<file path="config.mk">
export PLATFORM = ihp-sg13g2
export DESIGN_NAME = usb_dir_sched
export DESIGN_NICKNAME = d
export VERILOG_FILES = /design/src/rtl/usb_pkg.sv /design/src/rtl/usb_turnaround_timer.sv /design/src/rtl/usb_dir_sched.sv
export SDC_FILE = /design/constraint.sdc
export NUM_CORES = 1
export LEC_CHECK = 0
export ABC_CLOCK_PERIOD_IN_PS = 3100
export CAP_MARGIN = 20
export CORE_ASPECT_RATIO = 1.75
export CORE_UTILIZATION = 45
export CTS_BUF_LIST = sg13g2_buf_8
export DETAILED_ROUTE_END_ITERATION = 8
export DONT_BUFFER_PORTS = 1
export GPL_ROUTABILITY_DRIVEN = 0
export MAX_ROUTING_LAYER = Metal4
export PLACE_DENSITY = 0.72
export SYNTH_ARGS = -nofsm -noshare
export SYNTH_HDL_FRONTEND = slang
export SYNTH_SLANG_ARGS = --single-unit
</file>
<file path="constraint.sdc">
create_clock -name clk -period 3.1 [get_ports clk]
set_input_delay 0.155 -clock clk [delete_from_list [all_inputs] [get_ports clk]]
set_output_delay 0.155 -clock clk [all_outputs]
set_load 0.03 [all_outputs]
</file>
<file path="src/rtl/usb_pkg.sv">
// rtl/usb_pkg.sv - PID codes (NRZI line-image encoding), scheduler states and PID classifiers.
package usb_pkg;

   typedef enum logic [7:0] {
      PID_OUT   = 8'hF5,
      PID_IN    = 8'h8D,
      PID_SOF   = 8'hC9,
      PID_SETUP = 8'hB1,
      PID_DATA0 = 8'hEB,
      PID_DATA1 = 8'h93,
      PID_DATA2 = 8'hD7,
      PID_MDATA = 8'hAF,
      PID_ACK   = 8'hE4,
      PID_NAK   = 8'h9C,
      PID_STALL = 8'hA0,
      PID_NYET  = 8'hD8,
      PID_PRE   = 8'hBE,
      PID_SPLIT = 8'h82,
      PID_PING  = 8'hC6
   } pid_t;

   typedef enum logic [2:0] {
      S_IDLE     = 3'd0,
      S_H_PKT    = 3'd1,
      S_D_PKT    = 3'd2,
      S_HOLD     = 3'd3,
      S_DEV_WAIT = 3'd4
   } sched_state_t;

   function automatic bit is_token(input logic [7:0] p);
      return (p == PID_OUT) || (p == PID_IN) || (p == PID_SOF) || (p == PID_SETUP);
   endfunction

   function automatic bit is_data(input logic [7:0] p);
      return (p == PID_DATA0) || (p == PID_DATA1) || (p == PID_DATA2) || (p == PID_MDATA);
   endfunction

   function automatic bit is_handshake(input logic [7:0] p);
      return (p == PID_ACK) || (p == PID_NAK) || (p == PID_STALL) || (p == PID_NYET);
   endfunction

   function automatic bit is_valid_pid(input logic [7:0] p);
      return is_token(p) || is_data(p) || is_handshake(p) ||
             (p == PID_PRE) || (p == PID_SPLIT) || (p == PID_PING);
   endfunction

endpackage

</file>
<file path="src/rtl/usb_turnaround_timer.sv">
// rtl/usb_turnaround_timer.sv - loadable down-counter; expired_o flags a zero count while enabled.
module usb_turnaround_timer #(
   parameter int W = 8
) (
   input  logic         clk,
   input  logic         rst,
   input  logic         load_i,
   input  logic [W-1:0] load_val_i,
   input  logic         en_i,
   output logic         expired_o
);

   logic [W-1:0] cnt_q, cnt_d;

   always_comb begin
      cnt_d = cnt_q;
      if (load_i)
         cnt_d = load_val_i;
      else if (en_i && (cnt_q != '0))
         cnt_d = cnt_q - W'(1);
   end

   always_ff @(posedge clk) begin
      if (rst) cnt_q <= '0;
      else     cnt_q <= cnt_d;
   end

   // Combinational so the owner can load a new interval on the expiry cycle.
   assign expired_o = en_i && (cnt_q == '0);

endmodule

</file>
<file path="src/rtl/usb_dir_sched.sv">
// rtl/usb_dir_sched.sv - USB repeater direction scheduler; optional stats via USB_DIR_SCHED_STATS_EN.
module usb_dir_sched
   import usb_pkg::*;
#(
   parameter int TIMEOUT_CYCLES = 72,
   parameter int EOP_HOLD       = 2,
   parameter int CNT_W          = 16
) (
   input  logic             clk,
   input  logic             rst,
   input  logic             proxy_en,
   input  logic             host_sop,
   input  logic             dev_sop,
   input  logic             pid_valid,
   input  logic [7:0]       pid,
   input  logic             eop,
   output logic             host_dir,
   output logic             device_dir,
   output logic [2:0]       state,
   output logic             timeout,
   output logic             pid_err,
   output logic [CNT_W-1:0] timeout_cnt,
   output logic [CNT_W-1:0] txn_cnt
);

   localparam int MAXV = (TIMEOUT_CYCLES > EOP_HOLD) ? TIMEOUT_CYCLES : EOP_HOLD;
   localparam int TW   = $clog2(MAXV + 1);
   localparam logic [TW-1:0] HOLD_LD = TW'(EOP_HOLD - 1);
   localparam logic [TW-1:0] TO_LD   = TW'(TIMEOUT_CYCLES - 1);

   sched_state_t state_q, state_d;
   logic         host_dir_q, host_dir_d, device_dir_q, device_dir_d;
   logic         timeout_q, timeout_d, pid_err_q, pid_err_d;
   logic [7:0]   cur_pid_q, cur_pid_d, prev_pid_q, prev_pid_d;
   logic         pid_seen_q, pid_seen_d, from_dev_q, from_dev_d;
   logic         tmr_load, tmr_en, tmr_exp;
   logic [TW-1:0] tmr_val;

   usb_turnaround_timer #(.W(TW)) u_timer (
      .clk        (clk),
      .rst        (rst),
      .load_i     (tmr_load),
      .load_val_i (tmr_val),
      .en_i       (tmr_en),
      .expired_o  (tmr_exp)
   );

   always_comb begin
      state_d      = state_q;
      host_dir_d   = host_dir_q;
      device_dir_d = device_dir_q;
      cur_pid_d    = cur_pid_q;
      prev_pid_d   = prev_pid_q;
      pid_seen_d   = pid_seen_q;
      from_dev_d   = from_dev_q;
      tmr_load     = 1'b0;
      tmr_val      = '0;
      tmr_en       = 1'b0;
      timeout_d    = 1'b0;
      pid_err_d    = pid_valid && !is_valid_pid(pid);

      case (state_q)
         S_IDLE: begin
            if (host_sop) begin
               state_d    = S_H_PKT;
               pid_seen_d = 1'b0;
               from_dev_d = 1'b0;
            end
         end
         S_H_PKT, S_D_PKT: begin
            if (pid_valid) begin
               cur_pid_d  = pid;
               pid_seen_d = 1'b1;
            end
            if (eop) begin
               state_d  = S_HOLD;
               tmr_load = 1'b1;
               tmr_val  = HOLD_LD;
            end
         end
         S_HOLD: begin
            tmr_en = 1'b1;
            if (tmr_exp) begin
               state_d = S_IDLE;
               // A packet whose PID never decoded does not advance the transaction phase.
               if (pid_seen_q) begin
                  prev_pid_d = cur_pid_q;
                  if (!from_dev_q && ((cur_pid_q == PID_IN) ||
                      (is_data(cur_pid_q) && ((prev_pid_q == PID_OUT) || (prev_pid_q == PID_SETUP))))) begin
                     state_d  = S_DEV_WAIT;
                     tmr_load = 1'b1;
                     tmr_val  = TO_LD;
                  end
               end
            end
         end
         S_DEV_WAIT: begin
            tmr_en = 1'b1;
            if (host_sop) begin
               state_d    = S_H_PKT;
               pid_seen_d = 1'b0;
               from_dev_d = 1'b0;
            end else if (dev_sop) begin
               state_d    = S_D_PKT;
               pid_seen_d = 1'b0;
               from_dev_d = 1'b1;
            end else if (tmr_exp) begin
               state_d   = S_IDLE;
               timeout_d = 1'b1;
            end
         end
         default: state_d = S_IDLE;
      endcase

      case (state_d)
         S_IDLE, S_H_PKT: begin host_dir_d = 1'b1; device_dir_d = 1'b0; end
         S_D_PKT:         begin host_dir_d = 1'b0; device_dir_d = 1'b1; end
         S_DEV_WAIT:      begin host_dir_d = 1'b1; device_dir_d = 1'b1; end
         default:         ;
      endcase

      if (!proxy_en) begin
         state_d      = S_IDLE;
         host_dir_d   = 1'b1;
         device_dir_d = 1'b0;
         tmr_load     = 1'b1;
         tmr_val      = '0;
         timeout_d    = 1'b0;
         pid_err_d    = 1'b0;
         pid_seen_d   = 1'b0;
         from_dev_d   = 1'b0;
         cur_pid_d    = '0;
         prev_pid_d   = '0;
      end
   end

   always_ff @(posedge clk) begin
      if (rst) begin
         state_q      <= S_IDLE;
         host_dir_q   <= 1'b1;
         device_dir_q <= 1'b0;
         timeout_q    <= 1'b0;
         pid_err_q    <= 1'b0;
         cur_pid_q    <= '0;
         prev_pid_q   <= '0;
         pid_seen_q   <= 1'b0;
         from_dev_q   <= 1'b0;
      end else begin
         state_q      <= state_d;
         host_dir_q   <= host_dir_d;
         device_dir_q <= device_dir_d;
         timeout_q    <= timeout_d;
         pid_err_q    <= pid_err_d;
         cur_pid_q    <= cur_pid_d;
         prev_pid_q   <= prev_pid_d;
         pid_seen_q   <= pid_seen_d;
         from_dev_q   <= from_dev_d;
      end
   end

   assign host_dir   = host_dir_q;
   assign device_dir = device_dir_q;
   assign state      = state_q;
   assign timeout    = timeout_q;
   assign pid_err    = pid_err_q;

`ifdef USB_DIR_SCHED_STATS_EN
   logic [CNT_W-1:0] txn_cnt_q, timeout_cnt_q;
   logic             txn_inc;

   assign txn_inc = proxy_en && (state_q == S_HOLD) && tmr_exp && pid_seen_q &&
                    from_dev_q && is_handshake(cur_pid_q);

   always_ff @(posedge clk) begin
      if (rst) begin
         txn_cnt_q     <= '0;
         timeout_cnt_q <= '0;
      end else begin
         if (txn_inc && (txn_cnt_q != '1))
            txn_cnt_q <= txn_cnt_q + CNT_W'(1);
         if (timeout_q && (timeout_cnt_q != '1))
            timeout_cnt_q <= timeout_cnt_q + CNT_W'(1);
      end
   end

   assign txn_cnt     = txn_cnt_q;
   assign timeout_cnt = timeout_cnt_q;
`else
   assign txn_cnt     = '0;
   assign timeout_cnt = '0;
`endif

endmodule

</file>
==> summary.log, run 1 <==
qor: placed_design.port_buffers 0
qor: route.routed_wl 5.62 mm
qor: synth.ys_dominant_reg_cell sg13g2_dfrbpq_1
qor: grt.globalRouteOverflowTotal 0
qor: sta.max_slew_margin 0.815
qor: finish.layout-drive-gt1-share 0.0400
qor: sta.hold_ws 0.0771 ns
qor: critical_path.cp-end-kind flop
qor: floorplan.count_of_boundary_i_o_pins 54
qor: sta.tns 0 ns
qor: floorplan.die_height 149 µm
qor: sta.unrepaired_setup_endpoints_after_global_routing no
qor: finish.fin_area 3790 µm²
qor: sta.fmaxAchievable 0.691 GHz
qor: critical_path.critical_path_peak_fanout 8
qor: route.route.vias.total 1448
qor: placed_design.dpl-instance-area 3580 µm²
qor: job.max-cap-violations 0
qor: critical_path.max_stage_delay 0.32 ns
qor: power_and_ir_drop.p_leak 210 nW
qor: floorplan.core 7100 µm²
qor: clocking.worst_path_clk_slew 0.02 ns
qor: floorplan.die_width 100 µm
qor: synth.synth_area 3360 µm²
qor: floorplan.initial_core_util 0.473
qor: route.detail_route.iter0.violations 64
qor: critical_path.start_kind flop
qor: synth.avgSynthCellArea 14.3 µm²
qor: placed_design.dp_hpwl 4.65 mm
qor: clocking.ctsLongestPathBuffers 2
qor: route.detail-route-antenna-nets 0
qor: sta.setup_viol 0
qor: route.remaining_drcs 0
qor: route.route.detailed.vias_per_inst 5.27
qor: clocking.clock-sinks 32
qor: finish.layout.cells.most_common_list sg13g2_nand2_1, sg13g2_tielo, sg13g2_dfrbpq_1, sg13g2_tiehi, sg13g2_a21oi_1
qor: floorplan.tapcells_inserted 0
qor: route.post_drt_wl_per_cell 20.4 µm
qor: synth.synth_instances 235
qor: grt.grt_pass1_wl 9.00 mm
qor: sta.worst-slew-pin-transition 0.463 ns
qor: critical_path.cpMaxStageDelayCell sg13g2_dfrbpq_1
qor: critical_path.timing.setup.critical_path_class flop to flop
qor: grt.number_of_global_route_vias_before_repair 1489
qor: finish.antenna-diode-count 0
qor: clocking.cts_repair_resize_count 0
qor: sta.drv_fanout 0
qor: clocking.hold_buf_cts 0
qor: sta.timing.final.crit_share 0.467
qor: sta.finalClockSkew 0.00190 ns
qor: clocking.clock_latency_on_the_worst_skew_pair 0.17 ns
qor: critical_path.crit_arrival 1.48 ns
qor: power_and_ir_drop.ir_worst_vdd 1580 µV
qor: clocking.tritoncts_clock_tree done
qor: critical_path.worst_ep_required_time 3.13 ns
qor: synth.yosysUniqueCellTypes 29
qor: finish.mostFrequentLayoutCell sg13g2_nand2_1
qor: synth.yosys.area.top_type_share 0.467
qor: floorplan.num_rows 29
qor: power_and_ir_drop.power-per-cell-area 250 nW/µm²
qor: run_status.status complete, no violations
qor: sta.number_of_max_slew_violations_in_the_final_report 0
qor: critical_path.critical_path.cell_chain buf_1, nor2b_1, a22oi_1, nor2b_2, nand3b_1, or4_1, a221oi_1
qor: grt.number_of_antenna_violations_at_the_first_check_in_global_routing 0
qor: synth.synth_seq_cells 32
qor: synth.yosys_warnings 1
qor: clocking.htree_num_levels 3
qor: synth.seq_area_frac_synth 0.467
qor: synth.yosysTopAreaCell sg13g2_dfrbpq_1
qor: clocking.cts_inserted_buffers 9
qor: floorplan.die_area 15000 µm²
qor: finish.layout.nets 292
qor: clocking.postCtsSetupRepairBufs 0
qor: hold_path.worstHoldPathType input port to flop
qor: sta.period_minus_slack 1.45 ns
qor: synth.synth.top_cells.by_area sg13g2_dfrbpq_1, sg13g2_nand2_1, sg13g2_buf_1
qor: grt.groute.usage.overall 0.0786
qor: clocking.clock-root-buffer sg13g2_buf_8
qor: finish.areaGrowthSynthToFinish 13.0%
qor: route.detailedRoute.firstPassIterationCount 4
qor: grt.largest_net_degree_at_the_start_of_global_routing 9
qor: sta.hold_viol 0
## Yosys cell counts, types with 5 or more instances
| library cell | number |
|---|---|
| sg13g2_nand3_1 | 6 |
| sg13g2_nor3_1 | 10 |
| sg13g2_o21ai_1 | 5 |
| sg13g2_nor2_1 | 14 |
| sg13g2_nand2_1 | 41 |
| sg13g2_and2_1 | 7 |
| sg13g2_xnor2_1 | 5 |
| sg13g2_inv_1 | 10 |
| sg13g2_dfrbpq_1 | 32 |
| sg13g2_a22oi_1 | 6 |
| sg13g2_a21oi_1 | 25 |
| sg13g2_buf_1 | 36 |
| sg13g2_nor2b_1 | 5 |
## cell type report
class,instances,area [µm²]
fill,445,3310
inverter,10,54.4
clock buffer,9,212
timing repair buffer,6,43.5
sequential,32,1570
tie,64,464
multi-input combinational,154,1450
## worst max-delay path: cells and delay by family (launching register included)
family                 cells  cell delay (ns)
AND/OR/NAND/NOR            4             0.53
flip-flops                 1             0.32
buffers and inverters      1             0.19
AO/OA/AOI/OAI              2             0.25
## worst paths after layout
check | startpoint | to | slack (ns) | depth (start not counted)
setup / recovery | state[2] | u_timer.cnt_q[1] | 1.65 | 7
hold / removal | host_sop | from_dev_q | 0.08 | 1
setup reg to reg | state[2] | u_timer.cnt_q[1] | 1.65 | 7
hold reg to reg | prev_pid_q[3] | prev_pid_q[3] | 0.29 | 2
## logic make-up (layout without fill, tap and decap cells)
logic type	Yosys count	in the layout	synth area share
muxes	1	1	0.0114
and+or+nand+nor	103	103	0.261
AOI/OAI and AO/OA	42	42	0.125
other	2	64	0.00432
buffers and inverters	47	25	0.0968
DFF	32	32	0.467
xor gates and xnor gates	8	8	0.0346
## sequential cells by signal, summed over array words and instances (netlist names)
register,cells
state,3
u_timer.cnt_q,7
device_dir,1
prev_pid_q,8
from_dev_q,1
cur_pid_q,8
pid_err,1
timeout,1
pid_seen_q,1
host_dir,1
## power breakdown
group,switching (W),internal [W],total (W)
clock network,0.000108,0.000212,0.000320
registers,0.00000449,0.000563,0.000568
logic,0.0000466,0.0000144,0.0000610
total,0.000159,0.000790,0.000949
## layer usage
layer	track usage	part of all wire	wire length (µm)	up-vias
Metal3	0.0788	0.40	2240	16
Metal2	0.157	0.59	3300	625
Metal5	-	0	0	-
Metal1	-	-	-	807
Metal4	0	0.012	67	0
## stage by stage
step,setup slack [ns],std cells,total power [W],utilization
floorplan,1.77,297,0.000632,-
detailed placement,1.66,266,0.000631,0.504
global route,1.52,275,0.000978,0.534
global placement,1.67,266,0.000630,0.504
CTS,1.65,275,0.000953,0.534
finish,1.65,275,0.000949,0.534
No activity file was read; power rests on OpenSTA's default activity.
==> run 2, diff against run 1 <==
--- a/config.mk
+++ b/config.mk
@@ -5,7 +5,8 @@
 export SDC_FILE = /design/constraint.sdc
 export NUM_CORES = 1
 export LEC_CHECK = 0
-export ABC_CLOCK_PERIOD_IN_PS = 3100
+export ABC_AREA = 1
+export ABC_CLOCK_PERIOD_IN_PS = 1200
 export CAP_MARGIN = 20
 export CORE_ASPECT_RATIO = 1.75
 export CORE_UTILIZATION = 45
@@ -14,7 +15,7 @@
 export DONT_BUFFER_PORTS = 1
 export GPL_ROUTABILITY_DRIVEN = 0
 export MAX_ROUTING_LAYER = Metal4
-export PLACE_DENSITY = 0.72
+export PLACE_DENSITY = 0.74
 export SYNTH_ARGS = -nofsm -noshare
 export SYNTH_HDL_FRONTEND = slang
 export SYNTH_SLANG_ARGS = --single-unit
==> constraint.sdc (replaced) <==
create_clock -name clk -period 1.2 [get_ports clk]
set_input_delay 0.06 -clock clk [delete_from_list [all_inputs] [get_ports clk]]
set_output_delay 0.06 -clock clk [all_outputs]
set_load 0.03 [all_outputs]
==> run 2 against run 1 <==
The run now ends with negative setup slack unresolved. Combinational power rose to 3.8 times the previous value. Wire length rose by 15%. Sequential share of layout area fell by 5.5 points. Largest power group unchanged.
==> summary.log, run 2 <==
qor: synth.synth_instances 269 [+14%]
qor: grt.number_of_antenna_violations_at_the_first_check_in_global_routing 0 [unchanged]
qor: sta.final.setup.worst_slack -0.0112 ns [-1.66 ns]
qor: clocking.cts_inserted_buffers 9 [unchanged]
qor: finish.layout.nets 358 [+23%]
qor: critical_path.start_kind flop
qor: grt.largest_net_degree_at_the_start_of_global_routing 13 [+4]
qor: placed_design.dp_hpwl 5.01 mm [+7.8%]
qor: run_status.status finished, violations left
qor: sta.finalClockSkew 0.00404 ns [+0.00214 ns]
qor: synth.synth_area 3520 µm² [+4.8%]
qor: floorplan.tapcells_inserted 0 [unchanged]
qor: placed_design.port_buffers 0 [unchanged]
qor: power_and_ir_drop.post-layout-total-power 0.00259 W [+170%]
qor: sta.hold_viol 0 [unchanged]
qor: finish.n_fill_cell 444 [-0.22%]
qor: synth.yosysUniqueCellTypes 24 [-17%]
qor: finish.reg_top3 cur_pid_q: 8 flops, prev_pid_q: 8 flops, u_timer.cnt_q: 7 flops
qor: sta.unrepaired_setup_endpoints_after_global_routing yes
qor: finish.regArea 1580 µm² [+0.93%]
qor: finish.layout.cells.most_common_list sg13g2_inv_1, sg13g2_tielo, sg13g2_tiehi, sg13g2_buf_1, sg13g2_nand2_1
qor: power_and_ir_drop.p_leak 208 nW [-0.84%]
qor: clocking.clock-root-buffer sg13g2_buf_8
qor: synth.yosys_warnings 1 [unchanged]
qor: route.detail-route-antenna-nets 0 [unchanged]
qor: placed_design.dpl-instance-area 3900 µm² [+9.0%]
qor: sta.timing.final.crit_share 1.01 [+0.543]
qor: critical_path.cp-end-kind flop
qor: sta.drv_fanout 0 [unchanged]
qor: sta.worst-slew-pin-transition 0.173 ns [-0.289 ns]
qor: route.detailedRoute.firstPassIterationCount 4 [unchanged]
qor: synth.avgSynthCellArea 13.1 µm² [-8.4%]
qor: grt.number_of_global_route_vias_before_repair 1702 [+14%]
qor: finish.layout-drive-gt1-share 0.126 [+0.0864]
qor: route.routed_wl 6.43 mm [+15%]
qor: finish.multi_input_comb_area 1520 µm² [+4.9%]
qor: power_and_ir_drop.power-per-cell-area 586 nW/µm² [+130%]
qor: grt.globalRoutemetal3Util 0.0772 [-0.00162]
qor: route.detail_route.iter0.violations 100 [+56%]
qor: synth.yosys.area.top_type_share 0.446 [-0.0215]
qor: route.post_drt_wl_per_cell 18.5 µm [-9.5%]
qor: sta.setup_viol 4 [+4]
qor: synth.synthMostInstantiatedCell sg13g2_inv_1
qor: clocking.ctsLongestPathBuffers 2 [unchanged]
qor: grt.grt_pass1_wl 10.3 mm [+14%]
qor: critical_path.critical_path_peak_fanout 6 [-2]
qor: sta.period_minus_slack 1.21 ns [-0.236 ns]
qor: synth.seq_area_frac_synth 0.446 [-0.0215]
qor: clocking.clock_latency_on_the_worst_skew_pair 0.17 ns [about the same]
qor: grt.globalRoute.busiestLayer Metal2
qor: synth.synth.top_cells.by_count sg13g2_inv_1, sg13g2_buf_1, sg13g2_dfrbpq_1, sg13g2_nand2_1
qor: grt.gr-usage-metal2 0.181 [+0.0243]
qor: hold_path.worstHoldPathType input port to flop
qor: finish.mostFrequentLayoutCell sg13g2_inv_1
qor: critical_path.timing.setup.critical_path_class flop to flop
qor: sta.max_slew_margin 0.931 [+0.115]
qor: finish.areaGrowthSynthToFinish 25.4%
qor: route.remaining_drcs 0 [unchanged]
qor: grt.globalRouteOverflowTotal 0 [unchanged]
qor: floorplan.num_rows 30 [+3.4%]
qor: clocking.htree_num_levels 3 [unchanged]
qor: finish.fin_area 4410 µm² [+16%]
qor: route.route.detailed.vias_per_inst 4.99 [-5.2%]
qor: grt.groute.usage.overall 0.0851 [+0.00660]
qor: run_status.violations_in_the_final_reports negative setup slack
qor: finish.antenna-diode-count 0 [unchanged]
qor: power_and_ir_drop.ir_worst_vdd 5820 µV [+270%]
qor: critical_path.crit_arrival 1.27 ns [-0.21 ns]
qor: sta.number_of_max_slew_violations_in_the_final_report 0 [unchanged]
qor: clocking.worst_path_clk_slew 0.03 ns [about the same]
qor: floorplan.count_of_boundary_i_o_pins 54 [unchanged]
qor: floorplan.die_width 102 µm [+1.6%]
qor: sta.fmaxAchievable 0.826 GHz [+19%]
qor: clocking.clock-sinks 32 [unchanged]
qor: critical_path.worst_ep_required_time 1.25 ns [-1.88 ns]
qor: placed_design.dp_slack -0.0118 ns [-1.67 ns]
qor: synth.synth.top_cells.by_area sg13g2_dfrbpq_1, sg13g2_buf_1, sg13g2_nand2_1
qor: grt.groute.layer.metal4.usage 0 [unchanged]
qor: floorplan.core 7510 µm² [+5.7%]
qor: clocking.tritoncts_clock_tree done
qor: synth.synth_seq_cells 32 [unchanged]
qor: floorplan.die_area 15500 µm² [+3.4%]
qor: job.max-cap-violations 0 [unchanged]
qor: route.route.vias.total 1737 [+20%]
qor: floorplan.initial_core_util 0.468 [-0.00418]
qor: floorplan.die_height 152 µm [+1.8%]
qor: synth.yosysTopAreaCell sg13g2_dfrbpq_1
qor: synth.ys_dominant_reg_cell sg13g2_dfrbpq_1
==> run 2: changes by cell type in the layout (fill, tap and decap cells not counted), sizes merged, moves of 3 or more <==
cell and change:
nand2 -8, nor2 +14, xor2 -3, xnor2 +5, nand4 +6, or2 -4
inv +36, a22oi -5, dlygate4sd3 +7, and2 -7, o21ai +15, buf +25
==> run 2: per-stage QoR <==
step           hold slack [ns]  std cells    TNS [ns]  utilization
2_1_floorplan            0.113        331           0            -
3_3_place_gp             0.117        318           0        0.520
3_5_place_dp             0.118        318     -0.0178        0.520
4_1_cts               0.000540        343  -0.0000314        0.570
5_1_grt                0.00501        348      -0.762        0.587
6_report               0.00218        348     -0.0366        0.587
==> run 2: kinds of logic (layout without fill, tap and decap cells) <==
family / Yosys count / count (layout) / synth area share
and+or+nand+nor: 100 / 100 / 0.238
buffers and inverters: 76 / 93 / 0.139
AOI/OAI and AO/OA: 49 / 49 / 0.132
DFF: 32 / 32 / 0.446
xor gates and xnor gates: 10 / 10 / 0.0413
other: 2 / 64 / 0.00413
==> run 2: repair_timing <==
| action | 4_1_cts | 5_1_grt |
|---|---|---|
| hold buffers | 6 | 1 |
| endpoints found under the setup margin | 3 | 15 |
| pin swaps | 6 | 7 |
| resized for setup | 4 | 21 |
| setup buffers | 3 | 4 |
| hold endpoints to repair | 9 | 2 |
==> run 2: metal layers <==
layer	vias up	share of wire	wire (µm)
Metal3	33	0.38	2470
Metal5	-	0	0
Metal1	956	-	-
Metal4	0	0.026	170
Metal2	748	0.59	3790
==> run 2: worst paths after layout <==
check,from,end,slack (ns),depth (start not counted)
max,u_timer.cnt_q[4],u_timer.cnt_q[1],-0.01,11
min,proxy_en,u_timer.cnt_q[0],0.002,2
max reg2reg,u_timer.cnt_q[4],u_timer.cnt_q[1],-0.01,11
min reg2reg,prev_pid_q[1],prev_pid_q[1],0.29,2
==> run 2: report_power, final <==
part | internal [W] | switching (W)
clock network | 0.000567 | 0.000315
logic | 0.0000708 | 0.000159
registers | 0.00147 | 0.00000913
==> run 2: cell type report <==
cell class	count	area share
Tie cell	64	0.105
Multi-Input combinational cell	159	0.345
Inverter	39	0.0502
Sequential cell	32	0.359
Timing Repair Buffer	38	0.0847
Clock inverter	7	0.00863
Clock buffer	9	0.0481
==> run 2: critical path, stage by stage, from the launching register on <==
cell	delay [ns]
sg13g2_dfrbpq_2	0.18
sg13g2_inv_2	0.03
sg13g2_nand3b_1	0.10
sg13g2_nor2_2	0.10
sg13g2_nand2_2	0.07
sg13g2_inv_2	0.03
sg13g2_nand3_1	0.10
sg13g2_nor2_2	0.12
sg13g2_a21oi_2	0.13
sg13g2_nand3_1	0.08
sg13g2_nor2b_2	0.12
sg13g2_nor2_2	0.03
==> run 3, diff against run 2 <==
--- a/config.mk
+++ b/config.mk
@@ -15,7 +15,7 @@
 export DONT_BUFFER_PORTS = 1
 export GPL_ROUTABILITY_DRIVEN = 0
 export MAX_ROUTING_LAYER = Metal4
-export PLACE_DENSITY = 0.74
+export PLACE_DENSITY = 0.66
 export SYNTH_ARGS = -nofsm -noshare
 export SYNTH_HDL_FRONTEND = slang
 export SYNTH_SLANG_ARGS = --single-unit
==> run 3 against run 2 <==
Non-clock buffer count is the same. Register-to-register slack lost 0.02 ns. Final cell count is the same. Clock-buffer cell count is the same. Wire length shrank 3.0%. The flow still finishes with violations (negative setup slack). Power shrank 0.16%. Combinational power is essentially flat. Global-route usage shrank 0.21 points.
==> summary.log, run 3 (synthesis gave the netlist of run 2 again) <==
qor: run_status.status finished, violations left
qor: run_status.violations_in_the_final_reports negative setup slack
qor: route.route.detailed.vias_per_inst 4.78 [-4.1%]
qor: placed_design.dpl-instance-area 3870 µm² [-0.93%]
qor: clocking.clock_latency_on_the_worst_skew_pair 0.17 ns [about the same]
qor: clocking.clock-root-buffer sg13g2_buf_8
qor: grt.number_of_antenna_violations_at_the_first_check_in_global_routing 0 [unchanged]
qor: sta.drv_fanout 0 [unchanged]
qor: grt.largest_net_degree_at_the_start_of_global_routing 13 [unchanged]
qor: route.remaining_drcs 0 [unchanged]
qor: sta.timing.final.crit_share 1.02 [+0.0132]
qor: route.detail_route.iter0.violations 116 [+16%]
qor: clocking.ctsLongestPathBuffers 2 [unchanged]
qor: critical_path.timing.setup.critical_path_class flop to flop
qor: finish.areaGrowthSynthToFinish 24.1%
qor: clocking.cts_inserted_buffers 9 [unchanged]
qor: finish.antenna-diode-count 0 [unchanged]
qor: power_and_ir_drop.p_leak 212 nW [+1.9%]
qor: floorplan.die_area 15500 µm² [unchanged]
qor: floorplan.die_width 102 µm [unchanged]
qor: floorplan.tapcells_inserted 0 [unchanged]
qor: sta.hold_viol 0 [unchanged]
qor: sta.number_of_max_slew_violations_in_the_final_report 0 [unchanged]
qor: finish.layout.nets 358 [unchanged]
qor: clocking.tritoncts_clock_tree done
qor: floorplan.count_of_boundary_i_o_pins 54 [unchanged]
qor: grt.number_of_global_route_vias_before_repair 1719 [+1.0%]
qor: power_and_ir_drop.power-per-cell-area 592 nW/µm² [+0.92%]
qor: sta.setup_viol 5 [+1]
qor: floorplan.die_height 152 µm [unchanged]
qor: critical_path.critical_path_peak_fanout 6 [unchanged]
qor: placed_design.dp_slack -0.0175 ns [-0.00563 ns]
qor: floorplan.core 7510 µm² [unchanged]
qor: finish.layout.cells.most_common_list sg13g2_inv_1, sg13g2_tielo, sg13g2_tiehi, sg13g2_nand2_1, sg13g2_buf_1
qor: critical_path.cp-end-kind flop
qor: clocking.worst_path_clk_slew 0.03 ns [about the same]
qor: route.post_drt_wl_per_cell 17.9 µm [-3.0%]
qor: floorplan.num_rows 30 [unchanged]
qor: route.detailedRoute.firstPassIterationCount 4 [unchanged]
qor: clocking.htree_num_levels 3 [unchanged]
qor: critical_path.max_stage_delay 0.18 ns [about the same]
qor: route.detail-route-antenna-nets 0 [unchanged]
qor: sta.finalClockSkew 0.00319 ns [-0.000848 ns]
qor: hold_path.worstHoldPathType input port to flop
qor: power_and_ir_drop.post-layout-total-power 0.00258 W [-0.16%]
qor: placed_design.port_buffers 0 [unchanged]
qor: finish.layout-drive-gt1-share 0.118 [-0.00862]
qor: sta.worst-slew-pin-transition 0.218 ns [+0.0444 ns]
qor: grt.globalRouteOverflowTotal 0 [unchanged]
qor: critical_path.crit_arrival 1.26 ns [about the same]
qor: grt.groute.usage.overall 0.0830 [-0.00214]
qor: finish.mostFrequentLayoutCell sg13g2_inv_1
qor: critical_path.crit_top_cell sg13g2_nor2_2
qor: critical_path.critical_path.cell_chain nor2_2, nand2_2, nor2_2, nand2_2, inv_2, nand3_1, nor2_2, a21oi_2, buf_1, nand2b_1, a21oi_1
qor: route.routed_wl 6.24 mm [-3.0%]
qor: placed_design.dp_hpwl 4.83 mm [-3.7%]
qor: sta.fmaxAchievable 0.815 GHz [-1.3%]
qor: finish.fin_area 4370 µm² [-1.1%]
qor: sta.unrepaired_setup_endpoints_after_global_routing yes
qor: finish.reg_top3 cur_pid_q: 8 flops, prev_pid_q: 8 flops, u_timer.cnt_q: 7 flops
qor: critical_path.worstPathBufferInverterCount 2 [unchanged]
qor: finish.n_fill_cell 444 [unchanged]
qor: critical_path.cpLargestDelayFamily simple AND/OR/NAND/NOR gates
qor: placed_design.numPlacedInstances 317 [-0.31%]
qor: clocking.clock-sinks 32 [unchanged]
qor: sta.final.setup.worst_slack -0.0270 ns [-0.0158 ns]
qor: floorplan.initial_core_util 0.468 [unchanged]
qor: power_and_ir_drop.ir_worst_vdd 4740 µV [-19%]
qor: route.route.vias.total 1665 [-4.1%]
qor: sta.period_minus_slack 1.23 ns [+0.0158 ns]
qor: job.max-cap-violations 0 [unchanged]
qor: grt.grt_pass1_wl 10.0 mm [-2.6%]
qor: critical_path.start_kind flop
qor: finish.final_cells 348 [unchanged]
qor: critical_path.worst_ep_required_time 1.24 ns [about the same]
qor: sta.max_slew_margin 0.913 [-0.0177]
qor: critical_path.cpMaxStageDelayCell sg13g2_dfrbpq_2
-- run 3: cell type report --
class,count,area (µm²),share of cell area
Sequential cell,32,1580,0.361
Multi-Input combinational cell,159,1510,0.346
Tie cell,64,464,0.106
Timing Repair Buffer,38,345,0.0790
Inverter,39,218,0.0499
Clock buffer,9,212,0.0486
Clock inverter,7,38.1,0.00873
-- run 3: report_power, final --
part           switching, W  internal [W]
Clock              0.000311      0.000567
Sequential       0.00000890       0.00147
Combinational      0.000159     0.0000704
-- run 3: timing repair --
item,CTS,global route
setup endpoints to repair,4,15
setup buffers,7,2
pin swaps,6,10
hold buffers,6,1
hold endpoints to repair,9,3
gates resized for setup,5,16
-- run 3: path summary, 6_finish.rpt --
path / cells past startpoint / from / slack (ns) / end
setup / recovery: 11 / u_timer.cnt_q[1] / -0.03 / u_timer.cnt_q[0]
hold / removal: 2 / pid[5] / 0.01 / cur_pid_q[5]
setup reg to reg: 11 / u_timer.cnt_q[1] / -0.03 / u_timer.cnt_q[0]
hold reg to reg: 2 / prev_pid_q[2] / 0.30 / prev_pid_q[2]
-- run 3: routing by layer --
| metal | track usage | wire (µm) | vias to the layer above |
|---|---|---|---|
| Metal4 | 0.00250 | 183 | 0 |
| Metal2 | 0.168 | 3610 | 694 |
| Metal3 | 0.0797 | 2450 | 25 |
| Metal5 | - | 0 | - |
| Metal1 | - | - | 946 |
-- run 3: through the flow --
stage,utilization,setup TNS [ns],hold WS (ns)
floorplan,-,0,0.113
global placement,0.515,0,0.121
detailed placement,0.515,-0.0387,0.120
CTS,0.569,0,0.00357
global route,0.581,-0.973,0.00773
finish,0.581,-0.0917,0.0114
